This run uses the IHP SG13G2 PDK with a modified .lib file. The gates' delay, capacitance and power values were changed, so the results differ from those of the original IHP SG13G2. The other PDK files (.lef, .gds, wire RC) are unchanged.

===== src/rtl/param_rom_stream_ctrl.sv =====
// Sequencer for a parameter ROM with 2-cycle registered read latency. Sweeps the ROM a
// programmable number of passes per start and presents the words on a valid/ready stream.
module param_rom_stream_ctrl #(
  parameter int unsigned DATA_WIDTH = 16,
  parameter int unsigned DEPTH      = 32,
  parameter int unsigned ADDR_WIDTH = $clog2(DEPTH) + 1,
  parameter int unsigned PASS_WIDTH = 8
) (
  input  logic                  clk,
  input  logic                  rst,
  input  logic                  start,
  input  logic [PASS_WIDTH-1:0] num_passes,
  output logic                  busy,
  output logic                  done,
  output logic [ADDR_WIDTH-1:0] rom_addr,
  output logic                  rom_ce,
  input  logic [DATA_WIDTH-1:0] rom_q,
  output logic [DATA_WIDTH-1:0] data_out,
  output logic                  data_out_valid,
  input  logic                  data_out_ready
);

  typedef enum logic [1:0] {StIdle, StRun, StDrain} state_e;

  state_e                state_q, state_d;
  logic [ADDR_WIDTH-1:0] addr_q, addr_d;
  logic [PASS_WIDTH-1:0] pass_q, pass_d;
  logic [PASS_WIDTH-1:0] passes_q, passes_d;
  logic [1:0]            v_q, v_d;
  logic                  done_q, done_d;

  logic stall;
  logic ce;
  logic last_addr;
  logic last_pass;

  // v_q[0]: read register holds a requested word; v_q[1]: ROM output register does.
  assign stall     = v_q[1] & ~data_out_ready;
  assign ce        = (state_q != StIdle) & ~stall;
  assign last_addr = (addr_q == ADDR_WIDTH'(DEPTH - 1));
  assign last_pass = (pass_q == passes_q - PASS_WIDTH'(1));

  always_comb begin
    state_d  = state_q;
    addr_d   = addr_q;
    pass_d   = pass_q;
    passes_d = passes_q;
    v_d      = v_q;
    done_d   = 1'b0;
    unique case (state_q)
      StIdle: begin
        if (start) begin
          if (num_passes != '0) begin
            passes_d = num_passes;
            pass_d   = '0;
            addr_d   = '0;
            state_d  = StRun;
          end else begin
            done_d = 1'b1;
          end
        end
      end
      StRun: begin
        if (ce) begin
          v_d = {v_q[0], 1'b1};
          if (!last_addr) begin
            addr_d = addr_q + ADDR_WIDTH'(1);
          end else if (!last_pass) begin
            addr_d = '0;
            pass_d = pass_q + PASS_WIDTH'(1);
          end else begin
            state_d = StDrain;
          end
        end
      end
      StDrain: begin
        if (ce) begin
          v_d = {v_q[0], 1'b0};
          // Pipeline empties on this edge: the final word has just been handed off.
          if (!v_q[0]) begin
            state_d = StIdle;
            done_d  = 1'b1;
          end
        end
      end
      default: state_d = StIdle;
    endcase
  end

  always_ff @(posedge clk) begin
    if (rst) begin
      state_q  <= StIdle;
      addr_q   <= '0;
      pass_q   <= '0;
      passes_q <= '0;
      v_q      <= '0;
      done_q   <= 1'b0;
    end else begin
      state_q  <= state_d;
      addr_q   <= addr_d;
      pass_q   <= pass_d;
      passes_q <= passes_d;
      v_q      <= v_d;
      done_q   <= done_d;
    end
  end

  assign busy           = (state_q != StIdle);
  assign done           = done_q;
  assign rom_addr       = addr_q;
  assign rom_ce         = ce;
  assign data_out       = rom_q;
  assign data_out_valid = v_q[1];

endmodule


===== config.mk =====
export PLATFORM = ihp-sg13g2
export DESIGN_NAME = param_rom_stream_ctrl
export DESIGN_NICKNAME = d
export VERILOG_FILES = /design/src/rtl/param_rom_stream_ctrl.sv
export SDC_FILE = /design/constraint.sdc
export NUM_CORES = 1
export LEC_CHECK = 0
export BUFFER_PORTS_ARGS = -buffer_cell sg13g2_buf_1
export CAP_MARGIN = 5
export CORE_UTILIZATION = 58
export DETAILED_ROUTE_END_ITERATION = 8
export LIB_FILES = /design/modified/sg13g2_stdcell_typ_1p20V_25C.lib
export PLACE_DENSITY = 0.94
export SYNTH_ARGS = -nofsm -noshare
export SYNTH_HDL_FRONTEND = slang
export SYNTH_SLANG_ARGS = --single-unit
export TNS_END_PERCENT = 1

===== constraint.sdc =====
create_clock -name clk -period 3.1 [get_ports clk]
set_input_delay 0.465 -clock clk [delete_from_list [all_inputs] [get_ports clk]]
set_output_delay 0.465 -clock clk [all_outputs]
set_load 0.005 [all_outputs]

===== ihp-sg13g2_excerpts/config.mk =====
# Excerpt of ihp-sg13g2/config.mk
# A value set with ?= is a default, which the design's own settings replace.
export DONT_USE_CELLS += \
sg13g2_lgcp_1 \
sg13g2_sighold \
sg13g2_slgcp_1 \
sg13g2_dfrbp_2
export MIN_ROUTING_LAYER    ?= Metal2
export MAX_ROUTING_LAYER    ?= Metal5

===== ihp-sg13g2_excerpts/tech.lef =====
# Excerpt of ihp-sg13g2/lef/sg13g2_tech.lef
LAYER Metal2
  TYPE ROUTING ;
  DIRECTION VERTICAL ;
  PITCH 0.48 ;
  WIDTH 0.20 ;
END Metal2
LAYER Metal3
  TYPE ROUTING ;
  DIRECTION HORIZONTAL ;
  PITCH 0.42 ;
  WIDTH 0.20 ;
END Metal3
LAYER Metal4
  TYPE ROUTING ;
  DIRECTION VERTICAL ;
  PITCH 0.48 ;
  WIDTH 0.20 ;
END Metal4
LAYER Metal5
  TYPE ROUTING ;
  DIRECTION HORIZONTAL ;
  PITCH 0.42 ;
  WIDTH 0.20 ;
END Metal5
# Excerpt of ihp-sg13g2/lef/sg13g2_stdcell.lef
SITE CoreSite
  CLASS CORE ;
  SIZE 0.48 BY 3.78 ;
END CoreSite

===== ihp-sg13g2_excerpts/setRC.tcl =====
# Excerpt of ihp-sg13g2/setRC.tcl
# kohm/um and pF/um, for estimates until the routed wires are extracted.
set_layer_rc -layer Metal2 -resistance 2.53519E-03 -capacitance 1.69121E-04
set_layer_rc -layer Metal3 -resistance 1.54329E-03 -capacitance 1.82832E-04
set_layer_rc -layer Metal4 -resistance 6.31424E-04 -capacitance 1.66454E-04
set_layer_rc -layer Metal5 -resistance 6.84051E-04 -capacitance 8.57431E-05
set_wire_rc -signal -resistance 2.07259E-03 -capacitance 1.73072E-04
set_wire_rc -clock -resistance 2.48603E-03 -capacitance 1.44812E-04

===== ihp-sg13g2_excerpts/modified/cells.lib =====
/* Modified .lib (not the original IHP SG13G2 values) */
/* Excerpt of the modified library that the flow read. Cells: for some kinds of gate, the type with
   the most instances after synthesis. It also covers part of the worst setup path after layout.
   Some of that path's arcs have their delay table, with only the index points near the path's slews
   and loads. Of an arc's conditions, only those that set its delay on the path are kept. The other
   tables are samples, cut to their first index points. Everything else is left out. */
/* /design/modified/sg13g2_stdcell_typ_1p20V_25C.lib (modified) */
library (sg13g2_stdcell_typ_1p20V_25C) {
  delay_model : table_lookup;
  capacitive_load_unit (1,pf);
  leakage_power_unit : "1pW";
  time_unit : "1ns";
  voltage_unit : "1V";
  input_threshold_pct_fall : 50;
  input_threshold_pct_rise : 50;
  nom_voltage : 1.2;
  output_threshold_pct_fall : 50;
  output_threshold_pct_rise : 50;
  slew_lower_threshold_pct_fall : 20;
  slew_lower_threshold_pct_rise : 20;
  slew_upper_threshold_pct_fall : 80;
  slew_upper_threshold_pct_rise : 80;
  power_lut_template (POWER_7x7ds1) {
    variable_1 : input_transition_time;
    variable_2 : total_output_net_capacitance;
  }
  lu_table_template (TIMING_DELAY_7x7ds1) {
    variable_1 : input_net_transition;
    variable_2 : total_output_net_capacitance;
  }
  power_lut_template (passive_POWER_7x1ds1) {
    variable_1 : input_transition_time;
  }
  cell (sg13g2_a21oi_1) {
    area : 9.072;
    cell_leakage_power : 156.833;
    pin (Y) {
      direction : "output";
      function : "!((A1*A2)+B1)";
      max_capacitance : 0.3;
      timing () {
        related_pin : "A1";
        timing_sense : negative_unate;
        timing_type : combinational;
        cell_rise (TIMING_DELAY_7x7ds1) {
          index_1 ("0.0186, 0.0966, 0.174");
          index_2 ("0.001, 0.0234, 0.039");
          values ( \
            "0.07834, 0.298434, 0.448789", \
            "0.121322, 0.352641, 0.503704", \
            "0.14485, 0.398215, 0.5512" \
          );
        }
      }
    }
    pin (A1) {
      direction : "input";
      capacitance : 0.00213988;
    }
    pin (A2) {
      direction : "input";
      capacitance : 0.00216514;
    }
    pin (B1) {
      direction : "input";
      capacitance : 0.00204359;
    }
  }
  cell (sg13g2_and2_1) {
    area : 9.072;
    cell_leakage_power : 122.473;
    pin (X) {
      direction : "output";
      function : "(A*B)";
      max_capacitance : 0.3;
      timing () {
        related_pin : "A";
        timing_sense : positive_unate;
        timing_type : combinational;
        cell_rise (TIMING_DELAY_7x7ds1) {
          index_1 ("0.0186, 0.0966, 0.174");
          index_2 ("0.001, 0.0234");
          values ( \
            "0.079557, 0.162098", \
            "0.118185, 0.201894", \
            "0.143533, 0.228234" \
          );
        }
      }
    }
    pin (A) {
      direction : "input";
      capacitance : 0.00223745;
    }
    pin (B) {
      direction : "input";
      capacitance : 0.00223179;
    }
  }
  cell (sg13g2_buf_1) {
    area : 7.2576;
    cell_leakage_power : 114.73;
    pin (X) {
      direction : "output";
      function : "A";
      max_capacitance : 0.3;
      timing () {
        related_pin : "A";
        timing_sense : positive_unate;
        timing_type : combinational;
        cell_rise (TIMING_DELAY_7x7ds1) {
          index_1 ("0.3294, 0.6408, 1.263");
          index_2 ("0.001, 0.0234");
          values ( \
            "0.237905, 0.36284", \
            "0.30798, 0.445724", \
            "0.402322, 0.564158" \
          );
        }
      }
    }
    pin (A) {
      direction : "input";
      capacitance : 0.00224076;
    }
  }
  cell (sg13g2_dfrbpq_1) {
    area : 48.9888;
    cell_leakage_power : 663.671;
    pin (Q) {
      direction : "output";
      function : "IQ";
      max_capacitance : 0.3;
      timing () {
        related_pin : "CLK";
        timing_sense : non_unate;
        timing_type : rising_edge;
        cell_fall (TIMING_DELAY_7x7ds1) {
          index_1 ("0.0186, 0.0966");
          index_2 ("0.001, 0.0234, 0.039");
          values ( \
            "0.146571, 0.198662, 0.231544", \
            "0.182299, 0.23451, 0.267523" \
          );
        }
      }
    }
    pin (CLK) {
      direction : "input";
      capacitance : 0.00199417;
      internal_power () {
        rise_power (passive_POWER_7x1ds1) {
          index_1 ("0.0186, 0.0966, 0.174");
          values ( \
            "0.0115991, 0.0111935, 0.0112212" \
          );
        }
      }
    }
    pin (D) {
      direction : "input";
      capacitance : 0.00102213;
    }
    pin (RESET_B) {
      direction : "input";
      capacitance : 0.0036624;
    }
    ff (IQ,IQN) {
      clear : "RESET_B'";
      clocked_on : "CLK";
      next_state : "D";
    }
  }
  cell (sg13g2_inv_1) {
    area : 5.4432;
    cell_leakage_power : 48.5125;
    pin (Y) {
      direction : "output";
      function : "!(A)";
      max_capacitance : 0.3;
      timing () {
        related_pin : "A";
        timing_sense : negative_unate;
        timing_type : combinational;
        cell_rise (TIMING_DELAY_7x7ds1) {
          index_1 ("0.0186, 0.0966, 0.174");
          index_2 ("0.001, 0.0234");
          values ( \
            "0.0341374, 0.140929", \
            "0.0661234, 0.211449", \
            "0.0821024, 0.26731" \
          );
        }
      }
    }
    pin (A) {
      direction : "input";
      capacitance : 0.00189252;
    }
  }
  cell (sg13g2_mux2_1) {
    area : 18.144;
    cell_leakage_power : 325.167;
    pin (X) {
      direction : "output";
      function : "(!S*A0)+(S*A1)";
      max_capacitance : 0.3;
      timing () {
        related_pin : "S";
        timing_sense : negative_unate;
        timing_type : combinational;
        when : "(A0 * !A1)";
        cell_rise (TIMING_DELAY_7x7ds1) {
          index_1 ("0.0186, 0.0966, 0.174");
          index_2 ("0.001, 0.0234");
          values ( \
            "0.117873, 0.1885", \
            "0.15184, 0.222573", \
            "0.172964, 0.243671" \
          );
        }
      }
      internal_power () {
        related_pin : "S";
        rise_power (POWER_7x7ds1) {
          index_1 ("0.0186, 0.0966");
          index_2 ("0.001, 0.0234, 0.039");
          values ( \
            "0.0084414, 0.00879535, 0.00882093", \
            "0.00835645, 0.00869246, 0.00874677" \
          );
        }
      }
    }
    pin (A0) {
      direction : "input";
      capacitance : 0.00183516;
    }
    pin (A1) {
      direction : "input";
      capacitance : 0.00190384;
    }
    pin (S) {
      direction : "input";
      capacitance : 0.0033332;
    }
  }
  cell (sg13g2_nand2_1) {
    area : 7.2576;
    cell_leakage_power : 56.8719;
    pin (Y) {
      direction : "output";
      function : "!(A*B)";
      max_capacitance : 0.3;
      timing () {
        related_pin : "A";
        timing_sense : negative_unate;
        timing_type : combinational;
        cell_rise (TIMING_DELAY_7x7ds1) {
          index_1 ("0.0186, 0.0966, 0.174");
          index_2 ("0.001, 0.0234, 0.039");
          values ( \
            "0.0297606, 0.113787, 0.170426", \
            "0.0572543, 0.169662, 0.228321", \
            "0.0709749, 0.213933, 0.279599" \
          );
        }
      }
      internal_power () {
        related_pin : "B";
        rise_power (POWER_7x7ds1) {
          index_1 ("0.0186, 0.0966");
          index_2 ("0.001, 0.0234");
          values ( \
            "0.00283886, 0.00305358", \
            "0.00261685, 0.00285547" \
          );
        }
      }
    }
    pin (A) {
      direction : "input";
      capacitance : 0.00251076;
    }
    pin (B) {
      direction : "input";
      capacitance : 0.00259096;
    }
  }
  cell (sg13g2_nor2_1) {
    area : 7.2576;
    cell_leakage_power : 58.8757;
    pin (Y) {
      direction : "output";
      function : "!(A+B)";
      max_capacitance : 0.3;
    }
    pin (A) {
      direction : "input";
      capacitance : 0.00279743;
    }
    pin (B) {
      direction : "input";
      capacitance : 0.00268554;
    }
  }
  cell (sg13g2_nor4_1) {
    area : 10.8864;
    pin (Y) {
      direction : "output";
      function : "!(A+B+C+D)";
      max_capacitance : 0.3;
      timing () {
        related_pin : "C";
        timing_sense : negative_unate;
        timing_type : combinational;
        cell_fall (TIMING_DELAY_7x7ds1) {
          index_1 ("0.0966, 0.174");
          index_2 ("0.001, 0.0234");
          values ( \
            "0.104165, 0.224993", \
            "0.134214, 0.288696" \
          );
        }
      }
    }
    pin (A) {
      direction : "input";
      capacitance : 0.00274781;
    }
    pin (B) {
      direction : "input";
      capacitance : 0.00276276;
    }
    pin (C) {
      direction : "input";
      capacitance : 0.00273454;
    }
    pin (D) {
      direction : "input";
      capacitance : 0.00260598;
    }
  }
  cell (sg13g2_nor4_2) {
    area : 21.7728;
    pin (Y) {
      direction : "output";
      function : "!(A+B+C+D)";
      max_capacitance : 0.6;
      timing () {
        related_pin : "B";
        timing_sense : negative_unate;
        timing_type : combinational;
        cell_rise (TIMING_DELAY_7x7ds1) {
          index_1 ("0.0186, 0.0966");
          index_2 ("0.001, 0.0468");
          values ( \
            "0.187268, 0.670928", \
            "0.231919, 0.717918" \
          );
        }
      }
    }
    pin (A) {
      direction : "input";
      capacitance : 0.00529817;
    }
    pin (B) {
      direction : "input";
      capacitance : 0.00525979;
    }
    pin (C) {
      direction : "input";
      capacitance : 0.0052183;
    }
    pin (D) {
      direction : "input";
      capacitance : 0.00509125;
    }
  }
  cell (sg13g2_o21ai_1) {
    area : 9.072;
    cell_leakage_power : 187.427;
    pin (Y) {
      direction : "output";
      function : "!((A1+A2)*B1)";
      max_capacitance : 0.3;
      timing () {
        related_pin : "A1";
        timing_sense : negative_unate;
        timing_type : combinational;
        cell_rise (TIMING_DELAY_7x7ds1) {
          index_1 ("0.0186, 0.0966, 0.174");
          index_2 ("0.001, 0.0234");
          values ( \
            "0.114299, 0.382402", \
            "0.163046, 0.437815", \
            "0.194742, 0.485238" \
          );
        }
      }
    }
    pin (A1) {
      direction : "input";
      capacitance : 0.00225894;
    }
    pin (A2) {
      direction : "input";
      capacitance : 0.0022382;
    }
    pin (B1) {
      direction : "input";
      capacitance : 0.00215045;
    }
  }
  cell (sg13g2_or3_1) {
    area : 12.7008;
    pin (X) {
      direction : "output";
      function : "(A+B+C)";
      max_capacitance : 0.3;
      timing () {
        related_pin : "C";
        timing_sense : positive_unate;
        timing_type : combinational;
        cell_fall (TIMING_DELAY_7x7ds1) {
          index_1 ("0.0966, 0.174, 0.3294");
          index_2 ("0.001, 0.0234, 0.039");
          values ( \
            "0.25011, 0.383517, 0.450962", \
            "0.290926, 0.426646, 0.494927", \
            "0.352913, 0.492518, 0.560922" \
          );
        }
      }
    }
    pin (A) {
      direction : "input";
      capacitance : 0.00249046;
    }
    pin (B) {
      direction : "input";
      capacitance : 0.00242652;
    }
    pin (C) {
      direction : "input";
      capacitance : 0.00230696;
    }
  }
  cell (sg13g2_or4_1) {
    area : 14.5152;
    cell_leakage_power : 115.421;
    pin (X) {
      direction : "output";
      function : "(A+B+C+D)";
      max_capacitance : 0.3;
      timing () {
        related_pin : "B";
        timing_sense : positive_unate;
        timing_type : combinational;
        cell_fall (TIMING_DELAY_7x7ds1) {
          index_1 ("0.0186, 0.0966, 0.174, 0.3294");
          index_2 ("0.001, 0.0234");
          values ( \
            "0.320945, 0.474817", \
            "0.367896, 0.522046", \
            "0.402953, 0.558182", \
            "0.457345, 0.617787" \
          );
        }
      }
    }
    pin (A) {
      direction : "input";
      capacitance : 0.00248434;
    }
    pin (B) {
      direction : "input";
      capacitance : 0.00239726;
    }
    pin (C) {
      direction : "input";
      capacitance : 0.00236581;
    }
    pin (D) {
      direction : "input";
      capacitance : 0.002287;
    }
  }
  cell (sg13g2_tiehi) {
    area : 7.2576;
    cell_leakage_power : 44.1302;
    pin (L_HI) {
      direction : "output";
      function : "1";
    }
  }
  cell (sg13g2_xnor2_1) {
    area : 14.5152;
    cell_leakage_power : 235.668;
    pin (Y) {
      direction : "output";
      function : "!(A^B)";
      max_capacitance : 0.3;
      timing () {
        related_pin : "A";
        timing_sense : non_unate;
        timing_type : combinational;
        cell_rise (TIMING_DELAY_7x7ds1) {
          index_1 ("0.0186, 0.0966, 0.174");
          index_2 ("0.001, 0.0234");
          values ( \
            "0.069083, 0.236747", \
            "0.104061, 0.2776", \
            "0.12579, 0.312886" \
          );
        }
      }
    }
    pin (A) {
      direction : "input";
      capacitance : 0.00359795;
    }
    pin (B) {
      direction : "input";
      capacitance : 0.00325652;
    }
  }
}

# results with the modified .lib
After elaboration in Yosys (flattened, before gate mapping) --
Cells that the tools add are included.
Operators by class: $add $sub $neg 3, equal/unequal tests 13, mux-type cells 28, bitwise operators 4, reduce and logical (&&, ||, !) cells 10
Operators with widths (number):
- $mux 8 | 5
- $mux 6 | 5
- $mux 2 | 9
- $ne 2x2->1 const B | 8
- $pmux 8 s2 | 1
- $pmux 6 s2 | 1
- $add 8x1->8 const B | 1
- $eq 8x8->1 | 1
- $reduce_bool 8->1 | 1
- $sub 8x1->8 const B | 1
- $reduce_and 7->1 | 1
- $add 6x1->6 const B | 1
- $eq 6x5->1 const B | 1
- $pmux 2 s3 | 1
- $reduce_and 3->1 | 2
- $reduce_and 6->1 | 1
- $reduce_bool 2->1 | 3
- $reduce_and 5->1 | 1
- $mux 1 | 4
- $pmux 2 s2 | 1
- $ne 3x3->1 const B | 1
- $and 1x1->1 | 2
- $eq 2x1->1 const B | 1
- $eq 2x2->1 const B | 1
- other kinds (3) | 4
Storage, ports and cells: bits in registers 27, input bits 28, output and inout bits 26, word-level logic and storage cells 64

Depth between registers and ports, before layout --
word-level depth 6, gate-level depth with buffers 7, depth with buffers taken out 6

Least setup slack after synthesis --
Ideal clock, no wire load.
kind in2reg, start in num_passes[3], end reg addr_q[4], in the netlist rom_addr[4], library setup time 0.137 ns, data arrival time 1.985 ns, data required time 2.963 ns, path slack 0.978 ns, stages on the path 7, buffers on the path 2, cells stage by stage nor4_1 > a21oi_1 > o21ai_1 > buf_1 > buf_2 > a21oi_1 > o21ai_1
Between the ends: cells in the longest elaborated chain, start to end 3
RTL lines:
- start, declared | line 12 | input logic [PASS_WIDTH-1:0] num_passes,
- $reduce_bool 8->1 | line 53 | if (num_passes != '0) begin
- $ne 2x2->1 (no line)
- $reduce_and 5->1 (no line)
- end signal, assigned | line 100 | addr_q <= addr_d;
- end, declared | line 26 | logic [ADDR_WIDTH-1:0] addr_q, addr_d;
No other way between the ends. A chain may end at the register's enable or synchronous reset.

Final worst setup path --
start reg passes_q[0], end reg pass_q[6]
Between the ends: cells in the longest elaborated chain, start to end 4
RTL lines:
- start, declared | line 28 | logic [PASS_WIDTH-1:0] passes_q, passes_d;
- start signal, assigned | line 102 | passes_q <= passes_d;
- $sub 8x1->8 | line 41 | assign last_pass = (pass_q == passes_q - PASS_WIDTH'(1));
- $eq 8x8->1 | line 41
- $ne 2x2->1 (no line)
- $reduce_and 6->1 (no line)
- end signal, assigned | line 101 | pass_q <= pass_d;
- end, declared | line 27 | logic [PASS_WIDTH-1:0] pass_q, pass_d;
No other way between the ends.

The excerpt's cells in the synthesized netlist --
Cells by type:
- nand2_1 | number 28, total area 203.2 µm²
- dfrbpq_1 | number 27, total area 1322.7 µm²
- buf_1 | number 22, total area 159.7 µm²
- nor2_1 | number 20, total area 145.2 µm²
- a21oi_1 | number 16, total area 145.2 µm²
- nor4_1 | number 13, total area 141.5 µm²
- o21ai_1 | number 11, total area 99.8 µm²
- inv_1 | number 11, total area 59.9 µm²
- mux2_1 | number 9, total area 163.3 µm²
- and2_1 | number 8, total area 72.6 µm²
- xnor2_1 | number 4, total area 58.1 µm²
- nor4_2 | number 3, total area 65.3 µm²
- or4_1 | number 1, total area 14.5 µm²
- or3_1 | number 1, total area 12.7 µm²
- tiehi | number 1, total area 7.3 µm²
- types not in the excerpt (14) | number 51, total area 544.2 µm²
- total | number 226, total area 3215.0 µm²

Worst setup path after layout, arc by arc --
Loads are pin plus wire capacitance. Wire resistance can move a delay away from a plain table lookup.
Start of the path: kind reg2reg, clock arrival at the launching flip-flop 0.3797 ns
Arcs:
- dfrbpq_1 | timing arc CLK -> Q, edge in and out rise -> fall, input wire delay 0.0000 ns, input transition 0.0811 ns, fanout 8, output load 0.0362 pF, cell delay 0.2541 ns, arrival at the output 0.6338 ns
- or4_1 | timing arc B -> X, edge in and out fall -> fall, input wire delay 0.0002 ns, input transition 0.1102 ns, fanout 2, output load 0.0138 pF, cell delay 0.4620 ns, arrival at the output 1.0960 ns
- or3_1 | timing arc C -> X, edge in and out fall -> fall, input wire delay 0.0002 ns, input transition 0.1352 ns, fanout 1, output load 0.0065 pF, cell delay 0.3034 ns, arrival at the output 1.3996 ns
- mux2_1 | timing arc S -> X, edge in and out fall -> fall, input wire delay 0.0001 ns, input transition 0.0790 ns, fanout 3, output load 0.0229 pF, cell delay 0.2002 ns, arrival at the output 1.5998 ns
- nor4_2 | timing arc B -> Y, edge in and out fall -> rise, input wire delay 0.0003 ns, input transition 0.0940 ns, fanout 8, output load 0.0300 pF, cell delay 0.5376 ns, arrival at the output 2.1378 ns
- buf_1 | timing arc A -> X, edge in and out rise -> rise, input wire delay 0.0006 ns, input transition 0.5437 ns, fanout 2, output load 0.0083 pF, cell delay 0.3295 ns, arrival at the output 2.4678 ns
- nor4_1 | timing arc C -> Y, edge in and out rise -> fall, input wire delay 0.0001 ns, input transition 0.1019 ns, fanout 1, output load 0.0054 pF, cell delay 0.1306 ns, arrival at the output 2.5985 ns
- mux2_1 | timing arc S -> X, edge in and out fall -> rise, input wire delay 0.0000 ns, input transition 0.1295 ns, fanout 1, output load 0.0043 pF, cell delay 0.1712 ns, arrival at the output 2.7697 ns
At the end point: data arrival time 2.7698 ns, data required time 3.3741 ns, path slack 0.6043 ns

# results with the modified .lib
==> impl_metrics.py <==
metrics = {
    "clocking": {
        "clock_sinks": 27,
        "cts_setup_buffers": 0,
        "htree_levels": 2,
        "cts_tree": "done",
        "cts-resized-gates": 0,
        "numCtsBuffers": 5,
        "cts_hold_buf": 0,
        "clock_latency_ps": 380,
        "cts-root-buf": "buf_4",
        "clockBufferDepth": 2,
        "clk_pin_slew_worst_paths_ps": 80,
    },
    "floorplanning": {
        "fp.dieW_um": 109,
        "io_pins": 54,
        "die_y_um": 109,
        "core-area_um2": 5310,
        "die-area_um2": 12000,
        "tap_cells": 0,
        "initial_utilization_pct": 60.6,
        "num_rows": 19,
    },
    "synthesis": {
        "yosysSeqAreaShare_pct": 41.1,
        "yosys.area.top_type_share_pct": 41.1,
        "synth_cell_types": 29,
        "synth_most_common_cell": "nand2_1",
        "synth_area_leader_cell": "dfrbpq_1",
        "synth_area_leaders": "dfrbpq_1 41%, nand2_1 6.3%, mux2_1 5.1%",
        "yosys_register_bits": 27,
        "synth.top_cells.by_count": "28 x nand2_1, 27 x dfrbpq_1, 22 x buf_1",
        "synthCells": 226,
        "yosys_warnings": 1,
        "synth_area_um2": 3220,
        "ys.flop_type": "dfrbpq_1",
        "synth.avg_cell_area_um2": 14.2,
    },
    "finish": {
        "regArea_um2": 1320,
        "fillers": 273,
        "drive_gt1_share_pct": 4.10,
        "nets": 297,
        "antenna_cells": 0,
        "post-route-util_pct": 67.0,
        "area_growth_syn_to_layout_pct": 10.6,
        "multi_input_area_um2": 1660,
    },
    "power": {
        "p_leak_nw": 105,
        "power.density_nw_per_um2": 196,
        "ir_worst_vdd_uv": 1370,
    },
    "detailed_routing": {
        "avgRoutedWirePerCell_um": 20.6,
        "avgViaCountPerCell": 6.07,
        "ant_nets": 0,
        "dr_total_vias": 1627,
        "drt_iter0_markers": 78,
        "drc": 0,
        "drtPass1Iterations": 4,
        "drt_wl_total_um": 5530,
    },
    "placed_design": {
        "port_buffers": 21,
        "dp_hpwl_um": 4390,
        "gp_congestion": 0.485,
    },
    "setup_path": {
        "cp_max_fo": 8,
        "reg2reg_depth": 7,
        "crit_cells": 7,
        "crit_buf_inv": 1,
        "cp_top_family": "simple AND/OR/NAND/NOR gates",
        "path_class": "flop to flop",
        "crit_path_start_kind": "flop",
        "crit_chain": "or4_1, or3_1, mux2_1, nor4_2, buf_1, nor4_1, mux2_1",
        "cp_slowest_cell": "nor4_2",
        "cpPeakStageDelay_ps": 540,
        "crit_path_end_kind": "flop",
        "cpMostUsedCell": "mux2_1",
        "critPathArrivalTime_ps": 2770,
        "crit_required_ps": 3370,
    },
    "sta": {
        "period_share_pct": 80.5,
        "fin_skew_ps": 3.79,
        "slew_headroom_pct": 77.0,
        "rsz0062_at_grt": "false",
        "holdWs_ps": 313,
        "drv_fanout": 0,
        "fin_crit_ps": 2500,
        "worstMarginPinSlew_ps": 576,
        "finalSetupTns_ps": 0,
        "fmax_mhz": 401,
        "hold_viol_final": 0,
        "setup_violations": 0,
        "slew_viol_final": 0,
    },
    "grt": {
        "grt_overflow": 0,
        "grt_pass1_vias": 1619,
        "grt_max_degree": 9,
        "grt_antenna_before_repair": 0,
        "grt_usage_pct": 6.82,
        "grt_pass1_wl_um": 9450,
    },
    "worst_hold_path": {
        "whs_path_depth": 2,
        "hold_path.class": "flop to flop",
    },
    "run": {
        "cap_violations": 0,
    },
    "status": {
        "status": "finished, final reports clean",
    },
}
-- worst paths after layout --
kind | startpoint | endpoint | slack, ps
setup / recovery | passes_q[0] | pass_q[6] | 600
hold / removal | rom_addr[5] | rom_addr[5] | 310
setup reg to reg | passes_q[0] | pass_q[6] | 600
hold reg to reg | rom_addr[5] | rom_addr[5] | 310
-- layer usage --
metal | routed length, um | global-route usage, % | vias up
Metal1 | - | - | 858
Metal2 | 3080 | 19.1 | 719
Metal3 | 2270 | 9.33 | 50
Metal5 | 0 | 0 | -
Metal4 | 174 | 0.242 | 0
-- stage by stage --
stage | setup slack [ps] | power, mW | instance area (um^2) | cells
2_1_floorplan | 978 | 0.573 | 3400 | 252
3_3_place_gp | 582 | 0.585 | 3470 | 262
3_5_place_dp | 475 | 0.589 | 3470 | 262
4_1_cts | 645 | 0.698 | 3550 | 268
5_1_grt | 448 | 0.720 | 3550 | 268
6_report | 604 | 0.696 | 3550 | 268
-- sequential cells by signal (all words and copies together), names as in the netlist --
register and flops:
passes_q 8, rom_addr 6, pass_q 8, state_q 2
done 1, v_q 2
-- cell type report --
cell class	count	share of cell area [%]
Multi-Input combinational cell	164	46.6
Timing Repair Buffer	33	6.74
Tie cell	27	5.51
Inverter	11	1.68
Sequential cell	27	37.2
Clock buffer	6	2.25
-- worst reg2reg max path, stage delays in order (launching register included) --
cell and delay, ps:
dfrbpq_1 250, or4_1 460, or3_1 300, mux2_1 200
nor4_2 540, buf_1 330, nor4_1 130, mux2_1 170
-- power by group --
part | internal (mW) | switching [mW]
registers | 0.501 | 0.00722
clock network | 0.0532 | 0.0643
logic | 0.0317 | 0.0385
-- logic make-up (layout without fill, tap and decap cells) --
logic type,count (synthesis),in the layout,synth area share (%)
other,1,27,0.226
flip-flops,27,27,41.1
AND/OR/NAND/NOR,114,114,32.4
AO/OA/AOI/OAI,35,35,10.9
buffers and inverters,34,50,7.11
XOR/XNOR,4,4,1.81
multiplexers,11,11,6.32
-- placed cells by master, fill, tap and decap left out, drive strengths merged, types with 3 or more instances in the layout --
master | synthesis | routed
o21ai | 11 | 11
nor2b | 7 | 7
nor2 | 20 | 20
and2 | 8 | 8
tiehi | 1 | 27
a221oi | 5 | 5
nor3 | 12 | 12
nand3 | 9 | 9
dfrbpq | 27 | 27
nand2b | 5 | 5
mux2 | 11 | 11
xnor2 | 4 | 4
inv | 11 | 11
nand3b | 3 | 3
buf | 23 | 39
nand2 | 28 | 28
a21oi | 16 | 16
nor4 | 16 | 16
No activity file was read; power rests on OpenSTA's default activity.
